--- config.mk ---
export PLATFORM = ihp-sg13g2
export DESIGN_NAME = ik_swift_master_0_b2p_flat
export DESIGN_NICKNAME = d
export VERILOG_FILES = /design/src/rtl/ik_swift_master_0_b2p_if.sv /design/src/rtl/ik_swift_master_0_b2p.sv /design/src/flat_wrapper.sv
export SDC_FILE = /design/constraint.sdc
export NUM_CORES = 1
export LEC_CHECK = 0
export ABC_AREA = 1
export BUFFER_PORTS_ARGS = -buffer_cell sg13g2_buf_1
export CAP_MARGIN = 20
export CORE_MARGIN = 20
export CORE_UTILIZATION = 58
export DETAILED_ROUTE_END_ITERATION = 10
export GPL_ROUTABILITY_DRIVEN = 0
export PLACE_DENSITY = 0.82
export RECOVER_POWER = 100
export SLEW_MARGIN = 20
export SYNTH_ARGS = -nofsm -noshare
export SYNTH_HDL_FRONTEND = slang
export SYNTH_SLANG_ARGS = --single-unit
--- constraint.sdc ---
create_clock -name clk -period 1.4 [get_ports clk]
set_input_delay 0.28 -clock clk [delete_from_list [all_inputs] [get_ports clk]]
set_output_delay 0.28 -clock clk [all_outputs]
set_load 0.02 [all_outputs]
--- src/rtl/ik_swift_master_0_b2p_if.sv ---
// ----------------------------------------------------------------------------
// ik_swift_master_0_b2p_if
//
// Byte-in / packet-beat-out stream bundle for the SWIFT bytes-to-packets
// converter.
//
//   in_ready / in_valid / in_data  : escaped byte stream from the host
//   out_ready / out_valid / out_*  : unescaped beats with packet sideband
//
// Modports:
//   master : the side that sources bytes and sinks beats (host / testbench)
//   slave  : the converter itself
// ----------------------------------------------------------------------------
interface ik_swift_master_0_b2p_if #(
   parameter int unsigned CHANNEL_WIDTH = 8
);

   logic                     in_ready;
   logic                     in_valid;
   logic [7:0]               in_data;

   logic                     out_ready;
   logic                     out_valid;
   logic [7:0]               out_data;
   logic [CHANNEL_WIDTH-1:0] out_channel;
   logic                     out_startofpacket;
   logic                     out_endofpacket;

   modport master (
      input  in_ready,
      output in_valid,
      output in_data,
      output out_ready,
      input  out_valid,
      input  out_data,
      input  out_channel,
      input  out_startofpacket,
      input  out_endofpacket
   );

   modport slave (
      output in_ready,
      input  in_valid,
      input  in_data,
      input  out_ready,
      output out_valid,
      output out_data,
      output out_channel,
      output out_startofpacket,
      output out_endofpacket
   );

endinterface

--- src/rtl/ik_swift_master_0_b2p.sv ---
// ----------------------------------------------------------------------------
// ik_swift_master_0_b2p
//
// Avalon-ST bytes-to-packets converter for the SWIFT master path. Parses the
// host's escaped byte stream, strips the framing characters
//   0x7A SOP, 0x7B EOP, 0x7C CHANNEL, 0x7D ESCAPE
// and emits one payload byte per beat with start/end-of-packet and channel.
//
// Ports:
//   clk      : system clock
//   reset_n  : asynchronous active-low reset
//   bus      : ik_swift_master_0_b2p_if.slave (byte input, beat output)
//
// Parameters:
//   CHANNEL_WIDTH : width of out_channel; channel values are truncated to it
//
// Build options:
//   B2P_ENCODED_CHANNEL_EN : when defined, the channel field is a
//     variable-length big-endian sequence of 7-bit groups (bit7 = more bytes
//     follow). When undefined, the channel field is a single raw byte.
//
// Output beats sit in a single register stage; in_ready is combinational
// from that register's state and out_ready only, so in_data never reaches
// the outputs combinationally.
// ----------------------------------------------------------------------------
module ik_swift_master_0_b2p #(
   parameter int unsigned CHANNEL_WIDTH = 8
) (
   input logic                    clk,
   input logic                    reset_n,
   ik_swift_master_0_b2p_if.slave bus
);

   localparam logic [7:0] SopChar  = 8'h7A;
   localparam logic [7:0] EopChar  = 8'h7B;
   localparam logic [7:0] ChanChar = 8'h7C;
   localparam logic [7:0] EscChar  = 8'h7D;

   // ---------------------------------------------------------------------
   // State
   // ---------------------------------------------------------------------
   logic                     esc_pend_q,  esc_pend_d;
   logic                     chan_pend_q, chan_pend_d;
   logic                     sop_pend_q,  sop_pend_d;
   logic                     eop_pend_q,  eop_pend_d;
   logic [CHANNEL_WIDTH-1:0] chan_q,      chan_d;

`ifdef B2P_ENCODED_CHANNEL_EN
   // Only the low CHANNEL_WIDTH bits of the accumulated value can ever reach
   // chan_q, so higher groups are shifted out rather than stored.
   logic [CHANNEL_WIDTH-1:0] chan_acc_q,  chan_acc_d;
   logic [CHANNEL_WIDTH-1:0] chan_acc_next;
`endif

   logic                     out_valid_q, out_valid_d;
   logic [7:0]               out_data_q,  out_data_d;
   logic [CHANNEL_WIDTH-1:0] out_chan_q,  out_chan_d;
   logic                     out_sop_q,   out_sop_d;
   logic                     out_eop_q,   out_eop_d;

   // ---------------------------------------------------------------------
   // Handshake
   // ---------------------------------------------------------------------
   logic       in_ready;
   logic       accept;
   logic       literal;
   logic [7:0] lit_byte;

   assign in_ready = !out_valid_q || bus.out_ready;
   assign accept   = bus.in_valid && in_ready;

   // ---------------------------------------------------------------------
   // Byte decode
   // ---------------------------------------------------------------------
   always_comb begin
      literal  = 1'b0;
      lit_byte = bus.in_data;
      if (accept) begin
         if (esc_pend_q) begin
            // Escaped byte is always payload, even if it decodes to a marker.
            literal  = 1'b1;
            lit_byte = bus.in_data ^ 8'h20;
         end else begin
            unique case (bus.in_data)
               SopChar, EopChar, ChanChar, EscChar: literal = 1'b0;
               default:                             literal = 1'b1;
            endcase
         end
      end
   end

`ifdef B2P_ENCODED_CHANNEL_EN
   assign chan_acc_next = CHANNEL_WIDTH'({chan_acc_q, lit_byte[6:0]});
`endif

   // ---------------------------------------------------------------------
   // Next-state
   // ---------------------------------------------------------------------
   always_comb begin
      esc_pend_d  = esc_pend_q;
      chan_pend_d = chan_pend_q;
      sop_pend_d  = sop_pend_q;
      eop_pend_d  = eop_pend_q;
      chan_d      = chan_q;
`ifdef B2P_ENCODED_CHANNEL_EN
      chan_acc_d  = chan_acc_q;
`endif

      // A completed output handshake empties the register unless a new beat
      // is loaded below in the same cycle.
      out_valid_d = out_valid_q && !bus.out_ready;
      out_data_d  = out_data_q;
      out_chan_d  = out_chan_q;
      out_sop_d   = out_sop_q;
      out_eop_d   = out_eop_q;

      if (accept) begin
         if (esc_pend_q) begin
            esc_pend_d = 1'b0;
         end else begin
            unique case (bus.in_data)
               EscChar: esc_pend_d = 1'b1;
               SopChar: sop_pend_d = 1'b1;
               EopChar: eop_pend_d = 1'b1;
               ChanChar: begin
                  chan_pend_d = 1'b1;
`ifdef B2P_ENCODED_CHANNEL_EN
                  chan_acc_d  = '0;
`endif
               end
               default: ;
            endcase
         end

         if (literal) begin
            if (chan_pend_q) begin
`ifdef B2P_ENCODED_CHANNEL_EN
               if (lit_byte[7]) begin
                  chan_acc_d = chan_acc_next;
               end else begin
                  chan_d      = chan_acc_next;
                  chan_pend_d = 1'b0;
               end
`else
               chan_d      = CHANNEL_WIDTH'(lit_byte);
               chan_pend_d = 1'b0;
`endif
            end else begin
               out_valid_d = 1'b1;
               out_data_d  = lit_byte;
               out_chan_d  = chan_q;
               out_sop_d   = sop_pend_q;
               out_eop_d   = eop_pend_q;
               sop_pend_d  = 1'b0;
               eop_pend_d  = 1'b0;
            end
         end
      end
   end

   // ---------------------------------------------------------------------
   // Registers
   // ---------------------------------------------------------------------
   always_ff @(posedge clk or negedge reset_n) begin
      if (!reset_n) begin
         esc_pend_q  <= 1'b0;
         chan_pend_q <= 1'b0;
         sop_pend_q  <= 1'b0;
         eop_pend_q  <= 1'b0;
         chan_q      <= '0;
`ifdef B2P_ENCODED_CHANNEL_EN
         chan_acc_q  <= '0;
`endif
         out_valid_q <= 1'b0;
         out_data_q  <= 8'h00;
         out_chan_q  <= '0;
         out_sop_q   <= 1'b0;
         out_eop_q   <= 1'b0;
      end else begin
         esc_pend_q  <= esc_pend_d;
         chan_pend_q <= chan_pend_d;
         sop_pend_q  <= sop_pend_d;
         eop_pend_q  <= eop_pend_d;
         chan_q      <= chan_d;
`ifdef B2P_ENCODED_CHANNEL_EN
         chan_acc_q  <= chan_acc_d;
`endif
         out_valid_q <= out_valid_d;
         out_data_q  <= out_data_d;
         out_chan_q  <= out_chan_d;
         out_sop_q   <= out_sop_d;
         out_eop_q   <= out_eop_d;
      end
   end

   // ---------------------------------------------------------------------
   // Outputs
   // ---------------------------------------------------------------------
   assign bus.in_ready          = in_ready;
   assign bus.out_valid         = out_valid_q;
   assign bus.out_data          = out_data_q;
   assign bus.out_channel       = out_chan_q;
   assign bus.out_startofpacket = out_sop_q;
   assign bus.out_endofpacket   = out_eop_q;

endmodule
--- src/flat_wrapper.sv ---
// flat-port wrapper written by rule: the top's interface ports become plain ports
module ik_swift_master_0_b2p_flat 
#(
   parameter int unsigned CHANNEL_WIDTH = 8
)
  (clk, reset_n, bus_in_ready, bus_in_valid, bus_in_data, bus_out_ready, bus_out_valid, bus_out_data, bus_out_channel, bus_out_startofpacket, bus_out_endofpacket);
  ik_swift_master_0_b2p_if #(.CHANNEL_WIDTH(CHANNEL_WIDTH)) bus_i ();
  input logic clk;
  input logic reset_n;
  output wire logic [$bits(bus_i.in_ready)-1:0] bus_in_ready;
  input wire logic [$bits(bus_i.in_valid)-1:0] bus_in_valid;
  input wire logic [$bits(bus_i.in_data)-1:0] bus_in_data;
  input wire logic [$bits(bus_i.out_ready)-1:0] bus_out_ready;
  output wire logic [$bits(bus_i.out_valid)-1:0] bus_out_valid;
  output wire logic [$bits(bus_i.out_data)-1:0] bus_out_data;
  output wire logic [$bits(bus_i.out_channel)-1:0] bus_out_channel;
  output wire logic [$bits(bus_i.out_startofpacket)-1:0] bus_out_startofpacket;
  output wire logic [$bits(bus_i.out_endofpacket)-1:0] bus_out_endofpacket;
  assign bus_in_ready = bus_i.in_ready;
  assign bus_i.in_valid = bus_in_valid;
  assign bus_i.in_data = bus_in_data;
  assign bus_i.out_ready = bus_out_ready;
  assign bus_out_valid = bus_i.out_valid;
  assign bus_out_data = bus_i.out_data;
  assign bus_out_channel = bus_i.out_channel;
  assign bus_out_startofpacket = bus_i.out_startofpacket;
  assign bus_out_endofpacket = bus_i.out_endofpacket;
  ik_swift_master_0_b2p #(.CHANNEL_WIDTH(CHANNEL_WIDTH)) u_core (.clk(clk), .reset_n(reset_n), .bus(bus_i));
endmodule
==> flow_summary.yaml, run 1 <==
outcome:
  status: "complete, no violations"
pwr:
  total_power_mw: 1.74
  pwr-share-seq_pct: 73.1
  p_switching_mw: 0.308
  power_frac_comb_pct: 8.7
  power_density_nw_per_um2: 587
  switching_share_pct: 17.7
  clkPwrFrac_pct: 18.2
  vdd_drop_max_uv: 7170
  p_leak_nw: 96.7
  p_int_mw: 1.43
global_routing:
  antenna_found_initial: 0
  gr-total-overflow: 0
  grt_max_degree: 9
  grt_pass1_wl_um: 7570
  grt_pass1_vias: 1228
  grt_usage_pct: 6.27
layout:
  nets: 223
  nFillCells: 221
  drive_gt1_share_pct: 8.10
  final_core_util_pct: 68.3
  area_growth_syn_to_layout_pct: 11.1
  antenna_cells: 0
  fin_cells: 210
  final_cell_area_um2: 2970
clock_tree:
  cts_setup_buffers: 0
  clkTransAtPathRegs_ps: 60
  cts-hold-fix-buffers: 0
  cts-root-buf: "buf_2"
  cts_sinks: 31
  cts_tree: "built"
  cts-resized-gates: 0
  cts_htree_levels: 3
  clock_latency_ps: 230
  cts_buffers: 9
  ctsLongestPathBuffers: 2
yosys:
  synth.net_count: 171
  synth_most_common_cell: "nand2_1"
  ys_ff_latch: 31
  netlist_area_um2: 2670
  yosys.area.top_type: "dfrbpq_1"
  synth_commonest_cells: "nand2_1 (59), dfrbpq_1 (31), nand4_1 (26)"
  synth_area_per_cell_um2: 16.8
  ys.warnings.count: 1
  synthTopCellsByArea: "dfrbpq_1 (57%), nand2_1 (16%), nand4_1 (11%), buf_4 (2.7%), buf_8 (2.6%)"
  synthDistinctLibCells: 20
  synth-seq-area-share_pct: 56.8
  synth_top_area_share_pct: 56.8
  syn_inst: 159
  synthFlopType: "dfrbpq_1"
routing:
  drt_first_pass_iters: 4
  wl_metal3_um: 2050
  drc_errors: 0
  wl_metal2_um: 2400
  wl_per_cell_um: 22.2
  vias_per_cell: 6.04
  drtIter0Drc: 116
  vias: 1268
  drtAntennaViolNets: 0
  finalWirelength_um: 4670
  wl_metal4_um: 192
timing:
  min_period_ps: 1220
  max_freq_mhz: 817
  tightest_slew_ps: 347
  setup_ws_ps: 176
  drv_slew: 0
  skew_ps: 11.3
  hold_viol: 0
  relSlewSlack_pct: 86.2
  fanout_violations: 0
  rsz0062_at_grt: "false"
  setup-violations-final: 0
  hold_ws_ps: 263
  period_share_pct: 87.4
  finalSetupTns_ps: 0
critical_path:
  timing.rr.start: "u_core.esc_pend_q$_DFFE_PN0P_"
  path_buf_inv: 2
  critPathTopFamily: "simple AND/OR/NAND/NOR gates"
  worst_path_most_repeated_cell: "buf_1"
  crit_slowest_cell: "dfrbpq_1"
  crit_end: "u_core.bus.out_startofpacket$_DFFE_PN0P_"
  crit_chain: "nor2_2 > nor2b_1 > o21ai_1 > buf_1 > buf_1 > nand4_1 > nand2_1"
  rrSetupSlack_ps: 180
  cp.depth: 7
  cp_max_fo: 7
  r2r.worst_path.cells: 7
  crit_start: "u_core.esc_pend_q$_DFFE_PN0P_"
  start_kind: "register"
  max_stage_delay_ps: 210
  timing.rr.end: "u_core.bus.out_startofpacket$_DFFE_PN0P_"
  arrival_ps: 1340
  critPathRequiredTime_ps: 1510
  worstSetupEndpointType: "register"
  critPathKind: "register to register"
floorplanning:
  die_area_um2: 11600
  die_h_um: 108
  fp-row-count: 17
  die_w_um: 108
  taps: 0
  core_area_um2: 4350
  ios: 32
  initial_utilization_pct: 61.5
placement:
  port_buffers: 31
  dpl_cell_area_um2: 2880
  dpl.hpwl_um: 3700
  pre_cts_ws_ps: -20.2
  dp_cells: 200
run:
  drv_cap: 0
hold_path:
  hold_class: "input port to register"
  hold_depth: 3
==> routing by layer <==
layer | track usage, % | part of all wire [%] | vias up
Metal1 | - | - | 656
Metal2 | 16.1 | 52 | 572
Metal3 | 9.78 | 44 | 37
Metal4 | 0 | 4.1 | 3
Metal5 | 0 | 0.30 | -
==> sequential cells by signal (all words and copies together) (netlist names) <==
register,flops
u_core.bus.out_channel,8
u_core.bus.out_data,8
u_core.chan_q,8
u_core.bus.out_endofpacket,1
u_core.bus.out_startofpacket,1
u_core.bus.out_valid,1
u_core.chan_pend_q,1
u_core.eop_pend_q,1
u_core.esc_pend_q,1
u_core.sop_pend_q,1
==> worst register-to-register path: cells and delay by family (launching register included) <==
family / cells / stage delay (ps)
AO/OA/AOI/OAI: 1 / 170
buffers and inverters: 2 / 310
flip-flops: 1 / 210
AND/OR/NAND/NOR: 4 / 420
==> worst min path at each step <==
stage                                          start                                    end  slack (ps)
4_1_cts                               bus_in_data[4]     u_core.bus.out_data[4]$_DFFE_PN0P_         240
3_5_place_dp   u_core.bus.out_channel[5]$_DFFE_PN0P_  u_core.bus.out_channel[5]$_DFFE_PN0P_         280
6_report                              bus_in_data[4]     u_core.bus.out_data[4]$_DFFE_PN0P_         260
2_1_floorplan           u_core.chan_q[0]$_DFFE_PN0P_           u_core.chan_q[0]$_DFFE_PN0P_         270
5_1_grt                               bus_in_data[4]     u_core.bus.out_data[4]$_DFFE_PN0P_         230
3_3_place_gp      u_core.bus.out_data[7]$_DFFE_PN0P_     u_core.bus.out_data[7]$_DFFE_PN0P_         270
==> cells in the final DEF (no fill, tap or decap) <==
cell type	netlist	routed
a21oi_1	3	3
inv_1	7	8
xor2_1	1	1
nor2_1	4	4
nand4_1	26	26
nand2_2	2	2
nor2_2	1	1
and3_1	1	1
o21ai_1	2	2
buf_2	1	10
dfrbpq_1	31	31
nor2b_1	1	2
nand2_1	59	59
buf_1	2	51
a21oi_2	1	1
nand3_1	5	5
inv_2	3	3
==> power by group through the flow <==
stage	Sequential [mW]	Clock, mW	Combinational (mW)
6_report	1.27	0.316	0.151
3_5_place_dp	1.29	0	0.155
2_1_floorplan	1.32	0	0.0700
4_1_cts	1.27	0.329	0.156
3_3_place_gp	1.29	0	0.151
5_1_grt	1.28	0.360	0.172
==> final cells by class <==
| type | count | area (µm²) | area share [%] |
|---|---|---|---|
| Clock buffer | 9 | 81.6 | 2.75 |
| Clock inverter | 1 | 5.44 | 0.183 |
| Inverter | 10 | 59.9 | 2.02 |
| Multi-Input combinational cell | 107 | 924 | 31.1 |
| Sequential cell | 31 | 1520 | 51.2 |
| Timing Repair Buffer | 52 | 379 | 12.8 |
==> logic make-up (layout without fill, tap and decap cells) <==
kind of cell	count (synthesis)	count (layout)	synth area share (%)
AOI/OAI and AO/OA	6	6	2.24
and+or+nand+nor	100	100	31.9
buffers and inverters	21	72	8.49
DFF	31	31	56.8
xor gates and xnor gates	1	1	0.543
Note: power is estimated with default switching activity, not from simulation.
==> run 2, diff against run 1 <==
--- a/config.mk
+++ b/config.mk
@@ -8,8 +8,10 @@
 export ABC_AREA = 1
 export BUFFER_PORTS_ARGS = -buffer_cell sg13g2_buf_1
 export CAP_MARGIN = 20
+export CELL_PAD_IN_SITES_DETAIL_PLACEMENT = 0
+export CELL_PAD_IN_SITES_GLOBAL_PLACEMENT = 2
 export CORE_MARGIN = 20
-export CORE_UTILIZATION = 58
+export CORE_UTILIZATION = 38
 export DETAILED_ROUTE_END_ITERATION = 10
 export GPL_ROUTABILITY_DRIVEN = 0
 export PLACE_DENSITY = 0.82
==> run 2 against run 1 <==
Effect of this change: combinational power about the same; worst setup slack improved by 44 ps; count of clock-buffer cells in the layout unchanged; first-iteration DRC count decreased by 41%; critical path depth increased by 1; critical endpoint is now u_core.bus.out_data[5]$_DFFE_PN0P_.
==> flow_summary.yaml, run 2 (synthesis gave the netlist of run 1 again) <==
floorplanning:
  fp-row-count: 21
  core_area_um2: 6630
  taps: 0
  die_w_um: 124
  die_h_um: 124
  ios: 32
  die_area_um2: 15300
  initial_utilization_pct: 40.3
layout:
  final_cell_mix: "nand2_1 (59), buf_1 (52), dfrbpq_1 (31)"
  final_core_util_pct: 45.5
  final_cell_area_um2: 3020
  final_common_cell: "nand2_1"
  nets: 223
  antenna_cells: 0
  drive_gt1_share_pct: 8.10
  fin_cells: 210
  area_growth_syn_to_layout_pct: 13.0
outcome:
  status: "complete, no violations"
critical_path:
  crit_slowest_cell: "dfrbpq_1"
  start_kind: "register"
  critPathTopFamily: "buffers and inverters"
  path_buf_inv: 3
  arrival_ps: 1280
  crit_chain: "nor2_2 > nor2b_2 > o21ai_1 > buf_1 > buf_1 > buf_1 > nand4_1 > nand2_1"
  worst_path_most_repeated_cell: "buf_1"
  timing.rr.start: "u_core.esc_pend_q$_DFFE_PN0P_"
  cp_max_fo: 7
  worstSetupEndpointType: "register"
  critPathRequiredTime_ps: 1500
  critPathKind: "register to register"
  crit_start: "u_core.esc_pend_q$_DFFE_PN0P_"
  max_stage_delay_ps: 210
clock_tree:
  cts_tree: "built"
  ctsLongestPathBuffers: 2
  cts-resized-gates: 0
  clock_latency_ps: 220
  cts-hold-fix-buffers: 0
  clkTransAtPathRegs_ps: 40
  cts-root-buf: "buf_4"
  cts_setup_buffers: 0
  cts_htree_levels: 3
  cts_buffers: 9
  cts_sinks: 31
hold_path:
  hold_class: "input port to register"
  hp-start: "bus_out_ready"
routing:
  drt_first_pass_iters: 3
  wl_metal2_um: 2530
  wl_per_cell_um: 23.1
  wl_metal3_um: 2250
  wl_metal4_um: 61
  drc_errors: 0
  drtIter0Drc: 69
  finalWirelength_um: 4850
  vias: 1226
  drtAntennaViolNets: 0
  vias_per_cell: 5.84
pwr:
  p_switching_mw: 0.318
  p_int_mw: 1.55
  vdd_drop_max_uv: 17100
  switching_share_pct: 17.0
  clkPwrFrac_pct: 23.3
  pwr-share-seq_pct: 68.5
  power_frac_comb_pct: 8.2
  power_density_nw_per_um2: 618
  p_leak_nw: 232
timing:
  skew_ps: 2.25
  relSlewSlack_pct: 88.5
  drv_slew: 0
  finalSetupTns_ps: 0
  fanout_violations: 0
  setup-violations-final: 0
  tightest_slew_ps: 288
  hold_ws_ps: 272
  period_share_pct: 84.3
  min_period_ps: 1180
  rsz0062_at_grt: "false"
  max_freq_mhz: 848
  hold_viol: 0
global_routing:
  grt_max_degree: 9
  antenna_found_initial: 0
  gr-total-overflow: 0
  grt_pass1_wl_um: 7800
  grt_usage_pct: 4.64
  grt_pass1_vias: 1272
run:
  drv_cap: 0
placement:
  dpl.hpwl_um: 3900
  dp_cells: 200
  dpl_cell_area_um2: 2910
  port_buffers: 31
run 2: metrics by stage:
step                power, mW  setup WS, ps
floorplan                1.39           348
finish                   1.87           220
global placement         1.45          88.6
detailed placement       1.45          76.6
global route             1.94           100
CTS                      1.89           269
run 2: worst paths after layout:
check | endpoint | slack, ps | cells past startpoint
min in group asynchronous | u_core.chan_q[4]$_DFFE_PN0P_ | 350 | 1
hold / removal | u_core.bus.out_valid$_DFF_PN0_ | 270 | 4
setup / recovery | u_core.bus.out_data[5]$_DFFE_PN0P_ | 220 | 8
setup reg to reg | u_core.bus.out_data[5]$_DFFE_PN0P_ | 220 | 8
max in group asynchronous | u_core.esc_pend_q$_DFFE_PN0P_ | 750 | 2
hold reg to reg | u_core.bus.out_data[2]$_DFFE_PN0P_ | 280 | 2
run 2: power by group through the flow:
| stage | registers [mW] | logic [mW] | clock network (mW) |
|---|---|---|---|
| detailed placement | 1.29 | 0.160 | 0 |
| finish | 1.28 | 0.153 | 0.435 |
| global placement | 1.29 | 0.157 | 0 |
| floorplan | 1.32 | 0.0700 | 0 |
| CTS | 1.28 | 0.160 | 0.450 |
| global route | 1.28 | 0.172 | 0.484 |
run 2: tightest hold or removal path, stage by stage:
cell     delay (ps)
buf_1            50
inv_1            30
nand2_1          50
nand2_1          50
run 2: cell type report:
| type | instances | area, µm² |
|---|---|---|
| sequential | 31 | 1520 |
| timing repair buffer | 52 | 377 |
| clock buffer | 9 | 131 |
| inverter | 10 | 59.9 |
| fill | 423 | 3610 |
| multi-input combinational | 107 | 927 |
| clock inverter | 1 | 5.44 |
run 2: layer usage:
layer   track usage (%)  share of wire (%)  up-vias
Metal5                0                  0        -
Metal4            0.122                1.3        0
Metal3             8.06                 46       14
Metal2             10.7                 52      553
Metal1                -                  -      659
==> run 3, diff against run 2 <==
--- a/config.mk
+++ b/config.mk
@@ -11,10 +11,10 @@
 export CELL_PAD_IN_SITES_DETAIL_PLACEMENT = 0
 export CELL_PAD_IN_SITES_GLOBAL_PLACEMENT = 2
 export CORE_MARGIN = 20
-export CORE_UTILIZATION = 38
+export CORE_UTILIZATION = 32
 export DETAILED_ROUTE_END_ITERATION = 10
 export GPL_ROUTABILITY_DRIVEN = 0
-export PLACE_DENSITY = 0.82
+export PLACE_DENSITY = 0.73
 export RECOVER_POWER = 100
 export SLEW_MARGIN = 20
 export SYNTH_ARGS = -nofsm -noshare
==> constraint.sdc (replaced) <==
create_clock -name clk -period 1.05 [get_ports clk]
set_input_delay 0.21 -clock clk [delete_from_list [all_inputs] [get_ports clk]]
set_output_delay 0.21 -clock clk [all_outputs]
set_load 0.02 [all_outputs]
==> run 3 against run 2 <==
Effect of this change: global-route usage about the same; fmax is 16% higher; hold slack worse by 38 ps; cell area rose by 9.6%; clock power grew 35%; critical path type unchanged; critical endpoint is now u_core.chan_q[3]$_DFFE_PN0P_.
==> flow_summary.yaml, run 3 (synthesis gave the netlist of run 1 again) <==
outcome:
  status: "complete, no violations"
layout:
  drive_gt1_share_pct: 15.5
  fin_cells: 232
  area_growth_syn_to_layout_pct: 23.8
  final_common_cell: "buf_1"
  nets: 245
  final_cell_mix: "buf_1 (60), nand2_1 (55), dfrbpq_1 (30)"
  antenna_cells: 0
  nFillCells: 510
routing:
  vias_per_cell: 5.50
  wl_metal3_um: 2140
  wl_metal2_um: 3070
  wl_metal4_um: 44
  wl_per_cell_um: 22.6
  drt_first_pass_iters: 4
  drtAntennaViolNets: 0
  finalWirelength_um: 5250
  vias: 1275
  drtIter0Drc: 58
  drc_errors: 0
critical_path:
  arrival_ps: 1120
  timing.rr.start: "u_core.esc_pend_q$_DFFE_PN0P_"
  critPathRequiredTime_ps: 1150
  start_kind: "register"
  crit_start: "u_core.esc_pend_q$_DFFE_PN0P_"
  worstSetupEndpointType: "register"
  critPathKind: "register to register"
  cp_max_fo: 4
timing:
  max_freq_mhz: 985
  finalSetupTns_ps: 0
  rsz0062_at_grt: "true"
  setup-violations-final: 0
  period_share_pct: 96.7
  relSlewSlack_pct: 90.3
  skew_ps: 5.49
  drv_slew: 0
  min_period_ps: 1020
  hold_viol: 0
  fanout_violations: 0
  setup_ws_ps: 34.7
  tightest_slew_ps: 244
clock_tree:
  cts_sinks: 31
  clock_latency_ps: 220
  cts-root-buf: "buf_4"
  cts_htree_levels: 3
  ctsLongestPathBuffers: 2
  cts_buffers: 9
  clkTransAtPathRegs_ps: 40
  cts_tree: "built"
global_routing:
  grt_usage_pct: 4.62
  grt.busiest_layer: "Metal2"
  grt_util_metal2_pct: 12.3
  gr-usage-metal4_pct: 0
  gr-total-overflow: 0
  grt_max_degree: 9
  use_metal3_pct: 6.84
  antenna_found_initial: 0
  grt_pass1_wl_um: 8730
  grt_pass1_vias: 1365
placement:
  pre_cts_ws_ps: -207
  dp_cells: 217
  dpl.hpwl_um: 4210
  port_buffers: 31
floorplanning:
  die_area_um2: 17300
  taps: 0
  ios: 32
  die_h_um: 131
  die_w_um: 131
  fp-row-count: 23
  core_area_um2: 7930
  initial_utilization_pct: 33.7
pwr:
  p_leak_nw: 301
  vdd_drop_max_uv: 3710
  total_power_mw: 2.53
  power_density_nw_per_um2: 765
run:
  drv_cap: 0
hold_path:
  hold_class: "input port to async pin"
[run 3: cell types whose count changed in the layout (fill, tap and decap cells not counted), sizes merged]
cell | previous run | this run
buf | 61 | 83
[run 3: metrics by stage]
step | cell area [µm²] | hold slack (ps) | utilization, %
floorplan | 2670 | 265 | -
global placement | 3100 | 273 | 39.1
detailed placement | 3100 | 276 | 39.1
CTS | 3280 | 235 | 41.4
global route | 3310 | 228 | 41.7
finish | 3310 | 234 | 41.7
[run 3: per-layer routing]
metal / part of all wire, % / vias up
Metal1: - / 703
Metal2: 58 / 556
Metal3: 41 / 16
Metal4: 0.84 / 0
Metal5: 0 / -
[run 3: timing repair]
| item | 4_1_cts | 5_1_grt |
|---|---|---|
| resized for setup | 1 | 12 |
| pin swaps | 2 | 6 |
| hold buffers | 0 | 0 |
| endpoints found under the setup margin | 24 | 24 |
| setup buffers | 4 | 1 |
[run 3: worst paths after layout]
| kind | to | slack, ps | cells after the start |
|---|---|---|---|
| setup reg to reg | u_core.chan_q[3]$_DFFE_PN0P_ | 30 | 9 |
| min in group clk | u_core.chan_q[6]$_DFFE_PN0P_ | 260 | 4 |
| hold / removal | u_core.esc_pend_q$_DFFE_PN0P_ | 230 | 1 |
| max in group asynchronous | u_core.chan_q[7]$_DFFE_PN0P_ | 270 | 3 |
| hold reg to reg | u_core.bus.out_data[7]$_DFFE_PN0P_ | 280 | 2 |
| setup / recovery | u_core.chan_q[3]$_DFFE_PN0P_ | 30 | 9 |
[run 3: layout make-up]
cell class,instances,area (µm²),area share (%)
Timing Repair Buffer,74,651,19.7
Inverter,10,59.9,1.81
Clock inverter,1,5.44,0.164
Multi-Input combinational cell,107,942,28.5
Sequential cell,31,1520,45.9
Clock buffer,9,131,3.95
[run 3: report_power, final]
group | internal, mW | switching (mW)
logic | 0.0949 | 0.147
registers | 1.68 | 0.0202
clock network | 0.315 | 0.271
[run 3: critical path, stage by stage, from the launching register on]
cell      delay [ps]
dfrbpq_2         190
nor2_2            40
nor2b_2          130
o21ai_1          100
buf_2            110
buf_1             70
nand3_1           50
buf_2            120
nand2_1           60
nand2_1           30
